[src/rtl/jtag_pkg.sv]
// jtag_pkg: shared types and helpers for the parametrised JTAG TAP.
//  - tap_state_e : 4-bit encoding of the 16 TAP controller states
//  - instr_e     : decoded instruction class
//  - OPC_*       : base opcode values; the top sizes them to IR_WIDTH
//  - user_opcode : USERk opcode for a given IR width (MSB set, k in the low bits)
//  - tap_next    : TAP next-state function (tms sampled on posedge tck)
package jtag_pkg;

  typedef enum logic [3:0] {
    TAP_EXIT2_DR = 4'h0,
    TAP_EXIT1_DR = 4'h1,
    TAP_SHIFT_DR = 4'h2,
    TAP_PAUSE_DR = 4'h3,
    TAP_SEL_IR   = 4'h4,
    TAP_UPD_DR   = 4'h5,
    TAP_CAP_DR   = 4'h6,
    TAP_SEL_DR   = 4'h7,
    TAP_EXIT2_IR = 4'h8,
    TAP_EXIT1_IR = 4'h9,
    TAP_SHIFT_IR = 4'hA,
    TAP_PAUSE_IR = 4'hB,
    TAP_RTI      = 4'hC,
    TAP_UPD_IR   = 4'hD,
    TAP_CAP_IR   = 4'hE,
    TAP_TLR      = 4'hF
  } tap_state_e;

  typedef enum logic [2:0] {
    INS_EXTEST,
    INS_IDCODE,
    INS_SAMPLE,
    INS_BYPASS,
    INS_USER
  } instr_e;

  localparam int OPC_EXTEST = 0;
  localparam int OPC_IDCODE = 1;
  localparam int OPC_SAMPLE = 2;

  function automatic logic [31:0] user_opcode(input int k, input int ir_w);
    return (32'd1 << (ir_w - 1)) | 32'(k);
  endfunction

  function automatic tap_state_e tap_next(input tap_state_e s, input logic tms);
    tap_state_e n;
    case (s)
      TAP_TLR:      n = tms ? TAP_TLR      : TAP_RTI;
      TAP_RTI:      n = tms ? TAP_SEL_DR   : TAP_RTI;
      TAP_SEL_DR:   n = tms ? TAP_SEL_IR   : TAP_CAP_DR;
      TAP_CAP_DR:   n = tms ? TAP_EXIT1_DR : TAP_SHIFT_DR;
      TAP_SHIFT_DR: n = tms ? TAP_EXIT1_DR : TAP_SHIFT_DR;
      TAP_EXIT1_DR: n = tms ? TAP_UPD_DR   : TAP_PAUSE_DR;
      TAP_PAUSE_DR: n = tms ? TAP_EXIT2_DR : TAP_PAUSE_DR;
      TAP_EXIT2_DR: n = tms ? TAP_UPD_DR   : TAP_SHIFT_DR;
      TAP_UPD_DR:   n = tms ? TAP_SEL_DR   : TAP_RTI;
      TAP_SEL_IR:   n = tms ? TAP_TLR      : TAP_CAP_IR;
      TAP_CAP_IR:   n = tms ? TAP_EXIT1_IR : TAP_SHIFT_IR;
      TAP_SHIFT_IR: n = tms ? TAP_EXIT1_IR : TAP_SHIFT_IR;
      TAP_EXIT1_IR: n = tms ? TAP_UPD_IR   : TAP_PAUSE_IR;
      TAP_PAUSE_IR: n = tms ? TAP_EXIT2_IR : TAP_PAUSE_IR;
      TAP_EXIT2_IR: n = tms ? TAP_UPD_IR   : TAP_SHIFT_IR;
      TAP_UPD_IR:   n = tms ? TAP_SEL_DR   : TAP_RTI;
      default:      n = TAP_TLR;
    endcase
    return n;
  endfunction

endpackage

[src/rtl/jtag_tap_fsm.sv]
// jtag_tap_fsm: 16-state IEEE 1149.1 TAP controller.
// Ports:
//   tck_i, trst_ni  test clock, async active-low reset (-> Test-Logic-Reset)
//   tms_i           mode select, sampled on posedge tck
//   state_o         current state
//   tlr_o           in Test-Logic-Reset
//   capture/shift/update_{ir,dr}_o  one-hot strobes, high while in that state;
//                   the datapath acts on the posedge that leaves the state.
//
// state     | meaning
// TLR       | test logic reset, IR forced to IDCODE
// RTI       | run-test/idle
// SEL_DR/IR | scan selection
// CAP_DR/IR | parallel load of the shift register
// SHIFT_*   | serial shift tdi -> tdo
// EXIT1/2_* | leave shift / pause
// PAUSE_*   | hold shift register
// UPD_DR/IR | latch shift register into update stage
module jtag_tap_fsm
  import jtag_pkg::*;
(
  input  logic       tck_i,
  input  logic       trst_ni,
  input  logic       tms_i,
  output tap_state_e state_o,
  output logic       tlr_o,
  output logic       capture_ir_o,
  output logic       shift_ir_o,
  output logic       update_ir_o,
  output logic       capture_dr_o,
  output logic       shift_dr_o,
  output logic       update_dr_o
);

  tap_state_e state_q, state_d;

  always_ff @(posedge tck_i or negedge trst_ni) begin
    if (!trst_ni) state_q <= TAP_TLR;
    else          state_q <= state_d;
  end

  always_comb begin
    state_d      = tap_next(state_q, tms_i);
    tlr_o        = 1'b0;
    capture_ir_o = 1'b0;
    shift_ir_o   = 1'b0;
    update_ir_o  = 1'b0;
    capture_dr_o = 1'b0;
    shift_dr_o   = 1'b0;
    update_dr_o  = 1'b0;
    case (state_q)
      TAP_TLR:      tlr_o        = 1'b1;
      TAP_CAP_IR:   capture_ir_o = 1'b1;
      TAP_SHIFT_IR: shift_ir_o   = 1'b1;
      TAP_UPD_IR:   update_ir_o  = 1'b1;
      TAP_CAP_DR:   capture_dr_o = 1'b1;
      TAP_SHIFT_DR: shift_dr_o   = 1'b1;
      TAP_UPD_DR:   update_dr_o  = 1'b1;
      default: ;
    endcase
  end

  assign state_o = state_q;

endmodule

[src/rtl/jtag_tap_param.sv]
// jtag_tap_param: parametrised JTAG TAP with BYPASS, IDCODE, boundary-scan
// (SAMPLE/PRELOAD, EXTEST) and optional user DR channels.
// Optional feature macro: JTAG_USER_DR_EN (user DRs, USERk opcodes, user_* ports).
// Ports:
//   tck, trst (async active-low), tms, tdi   pad-side JTAG inputs
//   tdo, tdo_oe                              serial out, registered on negedge tck
//   tap_state                                current TAP state (debug)
//   bsr_in / bsr_out                         boundary-scan capture / update latches
//   extest_mode                              EXTEST is the active instruction
//   user_in / user_out / user_upd            user DR capture, update latches, update pulse
module jtag_tap_param
  import jtag_pkg::*;
#(
  parameter int          IR_WIDTH   = 4,
  parameter int          BSR_LEN    = 8,
  parameter logic [31:0] IDCODE_VAL = 32'h2B5A_C001,
  parameter int          NUM_USER   = 2,
  parameter int          USER_W     = 8
) (
  input  logic                         tck,
  input  logic                         trst,
  input  logic                         tms,
  input  logic                         tdi,
  output logic                         tdo,
  output logic                         tdo_oe,
  output logic [3:0]                   tap_state,
  input  logic [BSR_LEN-1:0]           bsr_in,
  output logic [BSR_LEN-1:0]           bsr_out,
  output logic                         extest_mode,
  input  logic [NUM_USER*USER_W-1:0]   user_in,
  output logic [NUM_USER*USER_W-1:0]   user_out,
  output logic [NUM_USER-1:0]          user_upd
);

  localparam logic [IR_WIDTH-1:0] OP_EXTEST = IR_WIDTH'(OPC_EXTEST);
  localparam logic [IR_WIDTH-1:0] OP_IDCODE = IR_WIDTH'(OPC_IDCODE);
  localparam logic [IR_WIDTH-1:0] OP_SAMPLE = IR_WIDTH'(OPC_SAMPLE);

  tap_state_e state;
  logic tlr, capture_ir, shift_ir, update_ir, capture_dr, shift_dr, update_dr;

  jtag_tap_fsm u_fsm (
    .tck_i        (tck),
    .trst_ni      (trst),
    .tms_i        (tms),
    .state_o      (state),
    .tlr_o        (tlr),
    .capture_ir_o (capture_ir),
    .shift_ir_o   (shift_ir),
    .update_ir_o  (update_ir),
    .capture_dr_o (capture_dr),
    .shift_dr_o   (shift_dr),
    .update_dr_o  (update_dr)
  );

  assign tap_state = state;

  // Instruction register: shift stage plus active IR.
  logic [IR_WIDTH-1:0] ir_sh_q, ir_sh_d, ir_q, ir_d;
  instr_e              instr;
  logic                user_hit;
  logic                user_tdo;

  always_comb begin
    ir_sh_d = ir_sh_q;
    if (capture_ir)    ir_sh_d = IR_WIDTH'(1);
    else if (shift_ir) ir_sh_d = {tdi, ir_sh_q[IR_WIDTH-1:1]};
    ir_d = ir_q;
    if (tlr)            ir_d = OP_IDCODE;
    else if (update_ir) ir_d = ir_sh_q;
  end

  always_ff @(posedge tck or negedge trst) begin
    if (!trst) begin
      ir_sh_q <= IR_WIDTH'(1);
      ir_q    <= OP_IDCODE;
    end else begin
      ir_sh_q <= ir_sh_d;
      ir_q    <= ir_d;
    end
  end

  // Anything that is not a listed opcode (or an enabled USERk) is BYPASS.
  always_comb begin
    instr = INS_BYPASS;
    if (ir_q == OP_EXTEST)      instr = INS_EXTEST;
    else if (ir_q == OP_IDCODE) instr = INS_IDCODE;
    else if (ir_q == OP_SAMPLE) instr = INS_SAMPLE;
    else if (user_hit)          instr = INS_USER;
  end

  assign extest_mode = (instr == INS_EXTEST);

  // Fixed data registers.
  logic               bypass_q, bypass_d;
  logic [31:0]        idcode_q, idcode_d;
  logic [BSR_LEN-1:0] bsr_sh_q, bsr_sh_d, bsr_out_q, bsr_out_d;
  logic               bsr_sel;

  assign bsr_sel = (instr == INS_SAMPLE) || (instr == INS_EXTEST);

  always_comb begin
    bypass_d  = bypass_q;
    idcode_d  = idcode_q;
    bsr_sh_d  = bsr_sh_q;
    bsr_out_d = bsr_out_q;
    if (capture_dr) begin
      if (instr == INS_BYPASS) bypass_d = 1'b0;
      if (instr == INS_IDCODE) idcode_d = IDCODE_VAL;
      if (bsr_sel)             bsr_sh_d = bsr_in;
    end else if (shift_dr) begin
      if (instr == INS_BYPASS) bypass_d = tdi;
      if (instr == INS_IDCODE) idcode_d = {tdi, idcode_q[31:1]};
      if (bsr_sel)             bsr_sh_d = {tdi, bsr_sh_q[BSR_LEN-1:1]};
    end
    if (update_dr && bsr_sel) bsr_out_d = bsr_sh_q;
  end

  always_ff @(posedge tck or negedge trst) begin
    if (!trst) begin
      bypass_q  <= 1'b0;
      idcode_q  <= IDCODE_VAL;
      bsr_sh_q  <= '0;
      bsr_out_q <= '0;
    end else begin
      bypass_q  <= bypass_d;
      idcode_q  <= idcode_d;
      bsr_sh_q  <= bsr_sh_d;
      bsr_out_q <= bsr_out_d;
    end
  end

  assign bsr_out = bsr_out_q;

`ifdef JTAG_USER_DR_EN
  logic [NUM_USER-1:0]             user_sel;
  logic [NUM_USER-1:0][USER_W-1:0] user_sh_q, user_sh_d, user_out_q, user_out_d;
  logic [NUM_USER-1:0]             user_upd_q, user_upd_d;

  always_comb begin
    user_sel = '0;
    for (int k = 0; k < NUM_USER; k++) begin
      if (ir_q == IR_WIDTH'(user_opcode(k, IR_WIDTH))) user_sel[k] = 1'b1;
    end
  end

  assign user_hit = |user_sel;

  // The update pulse is registered so it lines up with the new user_out value.
  always_comb begin
    user_sh_d  = user_sh_q;
    user_out_d = user_out_q;
    user_upd_d = '0;
    user_tdo   = 1'b0;
    for (int k = 0; k < NUM_USER; k++) begin
      if (user_sel[k]) begin
        user_tdo = user_sh_q[k][0];
        if (capture_dr)    user_sh_d[k] = user_in[k*USER_W +: USER_W];
        else if (shift_dr) user_sh_d[k] = {tdi, user_sh_q[k][USER_W-1:1]};
        if (update_dr) begin
          user_out_d[k] = user_sh_q[k];
          user_upd_d[k] = 1'b1;
        end
      end
    end
  end

  always_ff @(posedge tck or negedge trst) begin
    if (!trst) begin
      user_sh_q  <= '0;
      user_out_q <= '0;
      user_upd_q <= '0;
    end else begin
      user_sh_q  <= user_sh_d;
      user_out_q <= user_out_d;
      user_upd_q <= user_upd_d;
    end
  end

  assign user_out = user_out_q;
  assign user_upd = user_upd_q;
`else
  logic unused_user_in;
  assign unused_user_in = ^user_in;
  assign user_hit = 1'b0;
  assign user_tdo = 1'b0;
  assign user_out = '0;
  assign user_upd = '0;
`endif

  logic dr_tdo;
  always_comb begin
    case (instr)
      INS_IDCODE:             dr_tdo = idcode_q[0];
      INS_SAMPLE, INS_EXTEST: dr_tdo = bsr_sh_q[0];
      INS_USER:               dr_tdo = user_tdo;
      default:                dr_tdo = bypass_q;
    endcase
  end

  // Negedge launch from the posedge state: a bit shifted at posedge n is on tdo at negedge n.
  logic tdo_q, tdo_oe_q;
  always_ff @(negedge tck or negedge trst) begin
    if (!trst) begin
      tdo_q    <= 1'b0;
      tdo_oe_q <= 1'b0;
    end else begin
      tdo_oe_q <= shift_ir | shift_dr;
      tdo_q    <= shift_ir ? ir_sh_q[0] : (shift_dr ? dr_tdo : 1'b0);
    end
  end

  assign tdo    = tdo_q;
  assign tdo_oe = tdo_oe_q;

endmodule

[config.mk]
export PLATFORM = ihp-sg13g2
export DESIGN_NAME = jtag_tap_param
export DESIGN_NICKNAME = d
export VERILOG_FILES = /design/src/rtl/jtag_pkg.sv /design/src/rtl/jtag_tap_fsm.sv /design/src/rtl/jtag_tap_param.sv
export SDC_FILE = /design/constraint.sdc
export NUM_CORES = 1
export LEC_CHECK = 0
export BUFFER_PORTS_ARGS = -buffer_cell sg13g2_buf_4
export CORE_MARGIN = 25
export CORE_UTILIZATION = 25
export CTS_CLUSTER_DIAMETER = 50
export DETAILED_ROUTE_END_ITERATION = 10
export HOLD_SLACK_MARGIN = 0.03
export SYNTH_ARGS = -nofsm -noshare
export SYNTH_HDL_FRONTEND = slang
export SYNTH_SLANG_ARGS = --single-unit
[constraint.sdc]
create_clock -name tck -period 1.5 [get_ports tck]
set_input_delay 0.3 -clock tck [delete_from_list [all_inputs] [get_ports tck]]
set_output_delay 0.3 -clock tck [all_outputs]
set_load 0.05 [all_outputs]
Yosys cells after proc, flatten, opt, wreduce, memory -nomap -nowiden

Cells that the tools add are included.

Bits in writable memories: 0
Bits of input ports: 28
Register bits after elaboration: 63
ROM bits: 0
Memories: 0
Bits in latches: 0

Eq/ne operators: 21
$add $sub $neg: 0
$lt $le $gt $ge: 0
Bitwise gates (word level): 1
Multiply operators: 0
Divide/modulo/power cells: 0
Mux-type cells: 42
Shift-type cells: 0
Reduce and logical (&&, ||, !) cells: 15

Operators by type and width:

| kind               | number |
|---|---|
| $mux 32            | 4 |
| $pmux 4 s12        | 1 |
| $eq 4x4->1 const B | 8 |
| $mux 8             | 4 |
| $mux 4             | 5 |
| $eq 4x3->1 const B | 4 |
| $mux 2             | 8 |
| $mux 1             | 15 |
| $eq 4x2->1 const B | 3 |
| $mux 3             | 4 |
| $eq 4x1->1 const B | 2 |
| $logic_not 4->1    | 2 |
| $reduce_and 2->1   | 3 |
| $reduce_bool 2->1  | 3 |
| $reduce_or 2->1    | 3 |
| $eq 2x3->1 const B | 1 |
| $eq 3x2->1 const B | 1 |
| $logic_not 3->1    | 1 |
| $pmux 1 s3         | 1 |
| $reduce_or 3->1    | 1 |
| $eq 2x1->1 const B | 1 |
| $eq 2x2->1 const B | 1 |
| $logic_and 1x1->1  | 1 |
| $logic_or 1x1->1   | 1 |
| $or 1x1->1         | 1 |

Longest topological paths before layout

Gate-level depths: netlist of the first run.

Depth in word-level cells: 9
Gate-level depth with buffers: 7
Mapped depth without buffers: 4

Hierarchy

A second synthesis of the first run with hierarchy kept.

Cells, all modules: 298
Area, all modules: 5396.0 sq um

Modules (own cells, without submodules):

| module         | times used | area each (sq um) | cells an instance |
|---|---|---|---|
| jtag_tap_param | 1          | 4886.1            | 260 |
| jtag_tap_fsm   | 1          | 509.8             | 38 |

==> impl_metrics.csv, run 1 <==
group,metric,value,unit
outcome,status,"finished, violations left",
outcome,violations,"max-fanout violations, negative setup slack",
finish,fin_util,0.321,
power_and_ir_drop,powerDensity,1050,nW/um^2
finish,design_area,6460,sq um
global_routing,grt_max_degree,17,
finish,final_cell_mix,"dfrbpq_1, nand2_1, buf_1",
clocking,clkTransAtPathRegs,30,ps
finish,final_common_cell,"dfrbpq_1",
synth,synth.distinct_cells,24,
setup_path,crit_path_top_delay_cell,"dfrbpq_1",
placement,hpwl,6490,um
clocking,clockBufferDepth,2,
synth,syn_inst,267,
power_and_ir_drop,ir_worst_vdd,0.00676,V
setup_path,crit_arrival,1330,ps
floorplan,dieHeight,195,um
floorplan,dieArea,38000,sq um
global_routing,grt_pass1_wl,13800,um
synth,synth-seq-cells,63,
power_and_ir_drop,pwr-share-clk,0.321,
finish,regArea,3090,sq um
placement,pre_cts_ws,48.0,ps
clocking,root_buffer,"buf_8",
setup_path,worstPathBufferInverterCount,1,
global_routing,gr-total-overflow,0,
placement,placed_area,5670,sq um
route,via_count,1949,
finish,final_layout_size_suffix_gt1_frac,0.195,
global_routing,grt_usage,0.0317,
setup_path,crit_family,"flip-flops",
global_routing,antenna_found_initial,0,
sta,max_slew_margin,0.898,
placement,routabilityCongestion,0.513,
clocking,cts_max_level,4,
floorplan,rows,37,
power_and_ir_drop,cell_internal_pwr,5.18,mW
clocking,cts_tree,"done",
synth,netlist_area,5250,sq um
finish,fin_nets,358,
setup_path,critPathMaxStageDelay,180,ps
setup_path,required,1200,ps
floorplan,die_width,195,um
sta,worst_pin_slew,255,ps
route,drc,0,
route,drtIter0Drc,77,
sta,hold_slack,205,ps
route,ant_nets,0,
sta,rsz0062_at_grt,"yes",
synth,synth.avg_cell_area,19.7,sq um
sta,drv_fanout,1,
power_and_ir_drop,swShare,0.240,
flow_run,maxCapViolCount,0,
floorplan,tap_cells,0,
setup_path,startpoint_type,"register",
clocking,clock_latency,300,ps
clocking,cts_sinks,63,
setup_path,path_class,"register to output port",
route,via_per_inst,5.92,
route,drtPass1Iterations,4,
synth,seq_area_frac_synth,0.588,
finish,areaGrowthSynthToFinish,23.2,%
floorplan,start_util,0.261,
power_and_ir_drop,p_sw,1.63,mW
sta,setup_viol,2,
sta,fin_setup_tns,-251,ps
setup_path,crit_path_end_kind,"output port",
finish,multi_input_comb_area,1760,sq um
power_and_ir_drop,power_leakage,897,nW
setup_path,cp_max_fo,1,
sta,finalWorstSetupSlack,-127,ps
sta,final-hold-violation-count,0,
sta,finClkSkew,14.5,ps
finish,diodes,0,
power_and_ir_drop,power_frac_comb,0.206,
clocking,cts_hold_buffers,0,
setup_path,path_cells,"buf_8",
hold_path,hp-class,"primary input to register",
clocking,numCtsBuffers,17,
power_and_ir_drop,seq_power_share,0.473,
finish,nFillCells,1305,
placement,port_buffers,26,
synth,synth-warning-count,1,
floorplan,ios,61,
route,drt-total-wl,8500,um
floorplan,coreArea,20100,sq um
route,wire_per_inst,25.8,um
global_routing,grt_pass1_vias,2162,
sta,drv_slew,0,
## Yosys cell counts
library cell,count,area [sq um]
a21o_1,17,216
a21oi_1,4,36.3
a22oi_1,2,21.7
and2_1,3,27.2
buf_1,21,152
buf_2,7,63.5
buf_4,5,72.6
buf_8,2,47.2
dfrbpq_1,63,3090
inv_1,12,65.3
mux2_1,26,472
nand2_1,34,247
nand2b_1,1,9.07
nand3_1,10,90.7
nand4_1,1,10.9
nor2_1,6,43.5
nor2_2,1,10.9
nor2b_1,1,9.07
nor2b_2,1,12.7
nor3_1,4,36.3
nor3_2,14,229
o21ai_1,30,272
or2_1,1,9.07
tielo,1,7.26
## stage by stage
step / instances / total power [mW]
floorplan: 284 / 4.26
global placement: 309 / 4.57
detailed placement: 309 / 4.62
CTS: 328 / 6.85
global route: 329 / 7.11
finish: 329 / 6.82
## cell families (layout without fill, tap and decap cells)
| kind of cell | after synthesis | count (layout) | synth area share |
|---|---|---|---|
| simple gates | 77 | 77 | 0.140 |
| buf+inv | 47 | 92 | 0.0764 |
| compound gates | 53 | 53 | 0.104 |
| flops | 63 | 63 | 0.588 |
| mux | 26 | 26 | 0.0899 |
| other cells | 1 | 18 | 0.00138 |
## power by group through the flow
| stage | clock network, mW | logic (mW) | registers [mW] |
|---|---|---|---|
| after global placement | 0.00791 | 1.34 | 3.22 |
| after CTS | 2.22 | 1.40 | 3.22 |
| after floorplan | 0.00791 | 1.03 | 3.22 |
| after detailed placement | 0.00791 | 1.38 | 3.24 |
| final | 2.19 | 1.40 | 3.22 |
| after global routing | 2.29 | 1.55 | 3.27 |
## per-layer routing
metal | track usage | vias up | routed length [um]
Metal2 | 0.0690 | 896 | 4170
Metal3 | 0.0587 | 8 | 4290
Metal4 | 0 | 0 | 43
Metal1 | - | 1045 | -
Metal5 | 0 | - | 0
## what timing repair did
item,CTS,global route
pin swaps,0,1
setup endpoints to repair,2,3
endpoints found under the hold margin,0,0
resized for setup,2,2
setup buffers,0,1
## final timing paths
check	from	slack (ps)	endpoint	cells after the start
hold / removal	tms	200	u_fsm.state_o[0]	2
setup reg to reg	ir_q[0]	60	tdo	4
max in group asynchronous	trst	510	tdo	1
min in group asynchronous	trst	230	u_fsm.state_o[0]	1
hold reg to reg	idcode_q[3]	280	idcode_q[3]	2
setup / recovery	tdo	-130	tdo	1
## state kept, by name, indices dropped and copies added, names as in the netlist, 4 cells and up
register and cells:
bsr_out 8, bsr_sh_q 8, idcode_q 32, ir_q 4, ir_sh_q 4, u_fsm.state_o 4
## layout make-up
cell class                 instances  area share
inverter                          11     0.00926
timing repair buffer              61       0.102
sequential                        63       0.478
clock inverter                     3     0.00253
clock buffer                      17       0.116
tie                               18      0.0202
multi-input combinational        156       0.272
Power figures use the tool's default switching activity.
==> inputs of run 2 (changes only) <==
BUFFER_PORTS_ARGS = default   (was -buffer_cell sg13g2_buf_4)
DONT_BUFFER_PORTS = 1   (was default)
GPL_ROUTABILITY_DRIVEN = 0   (was default)
REMOVE_ABC_BUFFERS = 1   (was default)
==> impl_metrics.csv, run 2 (synthesized netlist as in run 1, its figures left out) <==
group,metric,value,unit
setup_path,crit_arrival,1320,ps
hold_path,hp-class,"primary input to register",
floorplan,dieArea,38000,sq um
setup_path,r2r_slack,50,ps
floorplan,start_util,0.261,
global_routing,gr-total-overflow,0,
power_and_ir_drop,power_leakage,926,nW
outcome,violations,"max-fanout violations, negative setup slack",
setup_path,critPathCapture,"tdo_oe",
floorplan,coreArea,20100,sq um
global_routing,grt_usage,0.0304,
clocking,cts_tree,"done",
floorplan,die_width,195,um
clocking,numCtsBuffers,17,
sta,fin_setup_tns,-234,ps
floorplan,dieHeight,195,um
setup_path,cp-startpoint,"tdo_oe",
clocking,root_buffer,"buf_8",
sta,rsz0062_at_grt,"yes",
finish,final_cell_mix,"dfrbpq_1, nand2_1, o21ai_1",
sta,worst_pin_slew,392,ps
setup_path,required,1200,ps
route,drtIter0Drc,87,
finish,areaGrowthSynthToFinish,14.3,%
power_and_ir_drop,powerDensity,1110,nW/um^2
global_routing,grt_max_degree,64,
route,wire_per_inst,28.0,um
finish,diodes,0,
global_routing,antenna_found_initial,0,
finish,largest_reg_flops,32,
sta,drv_fanout,1,
setup_path,startpoint_type,"register",
setup_path,reg2reg_depth,4,
outcome,status,"finished, violations left",
flow_run,maxCapViolCount,0,
finish,fin_nets,324,
finish,largest-register,"idcode_q",
route,drtPass1Iterations,4,
route,via_count,1807,
sta,setup_viol,2,
route,drc,0,
power_and_ir_drop,report.power.total,6.64,mW
power_and_ir_drop,ir_worst_vdd,0.0210,V
setup_path,path_depth,0,
floorplan,ios,61,
global_routing,grt_pass1_wl,13000,um
setup_path,path_class,"register to output port",
clocking,clkTransAtPathRegs,30,ps
setup_path,crit-reg2reg-capture,"tdo",
clocking,clockBufferDepth,2,
floorplan,tap_cells,0,
clocking,cts_max_level,4,
sta,finalWorstSetupSlack,-118,ps
placement,port_buffers,0,
setup_path,crit_path_end_kind,"output port",
sta,final-hold-violation-count,0,
clocking,clock_latency,310,ps
finish,final_common_cell,"dfrbpq_1",
sta,drv_slew,0,
placement,hpwl,5970,um
clocking,cts_hold_buffers,0,
global_routing,grt_pass1_vias,1914,
sta,max_slew_margin,0.844,
route,via_per_inst,6.13,
route,drt-total-wl,8250,um
setup_path,cp_max_fo,1,
setup_path,rr_startpoint,"ir_q[0]",
sta,hold_slack,93.2,ps
finish,final_layout_size_suffix_gt1_frac,0.125,
sta,finClkSkew,22.9,ps
clocking,cts_sinks,63,
route,ant_nets,0,
floorplan,rows,37,
[run 2: repair_timing]
item | 4_1_cts | 5_1_grt
setup buffers | 0 | 0
gates resized for setup | 2 | 0
endpoints found under the hold margin | 0 | 0
setup endpoints to repair | 2 | 2
[run 2: worst min path at each step]
stage                            start               end  slack [ps]  cells after the start
after CTS                          tms  u_fsm.state_o[0]          90                      1
after floorplan           idcode_q[12]      idcode_q[12]         260                      2
after detailed placement   idcode_q[6]       idcode_q[6]         280                      2
after global placement     idcode_q[4]       idcode_q[4]         270                      2
final                              tms  u_fsm.state_o[0]          90                      1
after global routing               tms  u_fsm.state_o[0]          50                      1
[run 2: layout make-up]
type                    instances  area (sq um)
fillers                      1287         14100
multi-input cells             156          1750
flip-flops and latches         63          3090
clock buffers                  17           749
inverters                      11          59.9
clock inverters                 3          16.3
tie cells                      18           131
repair buffers                 27           200
[run 2: power by group]
group	total, mW	internal, mW	switching [mW]
clock	2.19	1.60	0.587
combinational	1.18	0.456	0.722
sequential	3.27	3.01	0.268
[run 2: metrics by stage]
step / std cells / utilization / area [sq um] / worst slack, ps
global placement: 276 / 0.260 / 5230 / 62.1
detailed placement: 276 / 0.260 / 5230 / 58.7
CTS: 295 / 0.298 / 6000 / -130
floorplan: 249 / - / 5030 / -1250
finish: 295 / 0.298 / 6000 / -118
global route: 295 / 0.298 / 6000 / -185
[run 2: routing by layer]
metal	wire length [um]	global-route usage	up-vias	part of all wire
Metal2	4070	0.0694	813	0.49
Metal5	0	0	-	0
Metal4	102	0	0	0.012
Metal1	-	-	975	-
Metal3	4080	0.0535	19	0.49
==> inputs of run 3 (changes only) <==
CORE_ASPECT_RATIO = 0.75   (was default)
REMOVE_ABC_BUFFERS = default   (was 1)
clock period = 1.79 ns   (was 1.5 ns; I/O delays follow)
==> impl_metrics.csv, run 3 (synthesized netlist as in run 1, its figures left out) <==
group,metric,value,unit
outcome,status,"finished, violations left",
outcome,violations,"max-fanout violations, negative setup slack",
sta,worst_pin_slew,501,ps
floorplan,ios,61,
setup_path,path_class,"register to output port",
floorplan,rows,32,
route,drc,0,
placement,placed_area,5220,sq um
power_and_ir_drop,powerDensity,930,nW/um^2
route,drt-total-wl,8690,um
sta,finClkSkew,17.8,ps
setup_path,crit_arrival,1450,ps
placement,hpwl,6320,um
clocking,postCtsSetupRepairBufs,0,
finish,areaGrowthSynthToFinish,14.2,%
route,wire_per_inst,29.7,um
clocking,cts_max_level,4,
floorplan,dieArea,38100,sq um
finish,largest-register,"idcode_q",
floorplan,die_width,217,um
route,wl_metal2,4440,um
clocking,clkTransAtPathRegs,30,ps
clocking,cts_hold_buffers,0,
finish,final_common_cell,"dfrbpq_1",
clocking,root_buffer,"buf_8",
clocking,ctsResizeCount,2,
global_routing,grt_pass1_vias,1989,
floorplan,coreArea,20100,sq um
global_routing,grt_pass1_wl,13700,um
hold_path,whs_path_depth,1,
route,ant_nets,0,
route,via_count,1831,
finish,design_area,5990,sq um
setup_path,crit_path_end_kind,"output port",
sta,finalWorstSetupSlack,-22.9,ps
finish,largest_reg_flops,32,
finish,diodes,0,
placement,port_buffers,0,
global_routing,grt_usage,0.0327,
floorplan,tap_cells,0,
finish,layout.cells.non_filler,293,
setup_path,cp_max_fo,1,
route,drtPass1Iterations,4,
setup_path,path_depth,0,
sta,final-hold-violation-count,0,
power_and_ir_drop,power_leakage,923,nW
finish,fin_util,0.298,
setup_path,reg2reg_depth,4,
finish,final_layout_size_suffix_gt1_frac,0.137,
clocking,clock_latency,310,ps
clocking,numCtsBuffers,17,
route,metal4_length,36,um
route,highest_layer,"Metal4",
sta,setup_viol,2,
global_routing,grt_max_degree,64,
finish,fin_nets,321,
setup_path,startpoint_type,"register",
clocking,cts_tree,"done",
route,wl_metal3,4210,um
sta,max_slew_margin,0.800,
sta,drv_fanout,1,
finish,final_cell_mix,"dfrbpq_1, nand2_1, o21ai_1",
clocking,clockBufferDepth,2,
sta,rsz0062_at_grt,"yes",
sta,drv_slew,0,
global_routing,gr-total-overflow,0,
power_and_ir_drop,ir_worst_vdd,0.00422,V
hold_path,hp-class,"primary input to register",
route,via_per_inst,6.25,
floorplan,dieHeight,175,um
clocking,cts_sinks,63,
route,drtIter0Drc,71,
floorplan,start_util,0.260,
placement,dp.cells,273,
global_routing,antenna_found_initial,0,
flow_run,maxCapViolCount,0,
setup_path,required,1430,ps
## run 3: cell types whose count changed in the layout (fill, tap and decap cells not counted), sizes merged
cell  change
buf       -2
## run 3: layout make-up
class / count / area [sq um]
repair buffers: 24 / 189
clock inverters: 3 / 16.3
fillers: 1309 / 14200
flip-flops and latches: 63 / 3090
inverters: 11 / 59.9
clock buffers: 18 / 757
tie cells: 18 / 131
multi-input cells: 156 / 1750
## run 3: power by group
part | total, mW | switching, mW | internal [mW]
registers | 2.76 | 0.243 | 2.52
logic | 0.962 | 0.581 | 0.380
clock network | 1.85 | 0.503 | 1.35
## run 3: per-stage QoR
| step | setup slack, ps | TNS, ps | hold slack, ps | power (mW) |
|---|---|---|---|---|
| finish | -22.9 | -42.1 | 155 | 5.57 |
| global route | -58.7 | -114 | 142 | 5.82 |
| CTS | -41.5 | -78.6 | 143 | 5.62 |
| detailed placement | 199 | 0 | 276 | 3.75 |
| global placement | 210 | 0 | 271 | 3.71 |
| floorplan | 183 | 0 | 262 | 3.57 |
## run 3: path summary, 6_finish.rpt
path / start / endpoint / slack (ps)
max: tdo_oe / tdo_oe / -20
min: tms / u_fsm.state_o[0] / 150
max reg2reg: ir_q[0] / tdo / 200
min reg2reg: idcode_q[9] / idcode_q[9] / 280
max in group asynchronous: trst / tdo / 700
min in group asynchronous: trst / bsr_out[5] / 170
## run 3: layer usage
layer | vias to the layer above | global-route usage
Metal1 | 969 | -
Metal2 | 848 | 0.0745
Metal3 | 14 | 0.0578
Metal4 | 0 | 0
Metal5 | - | 0
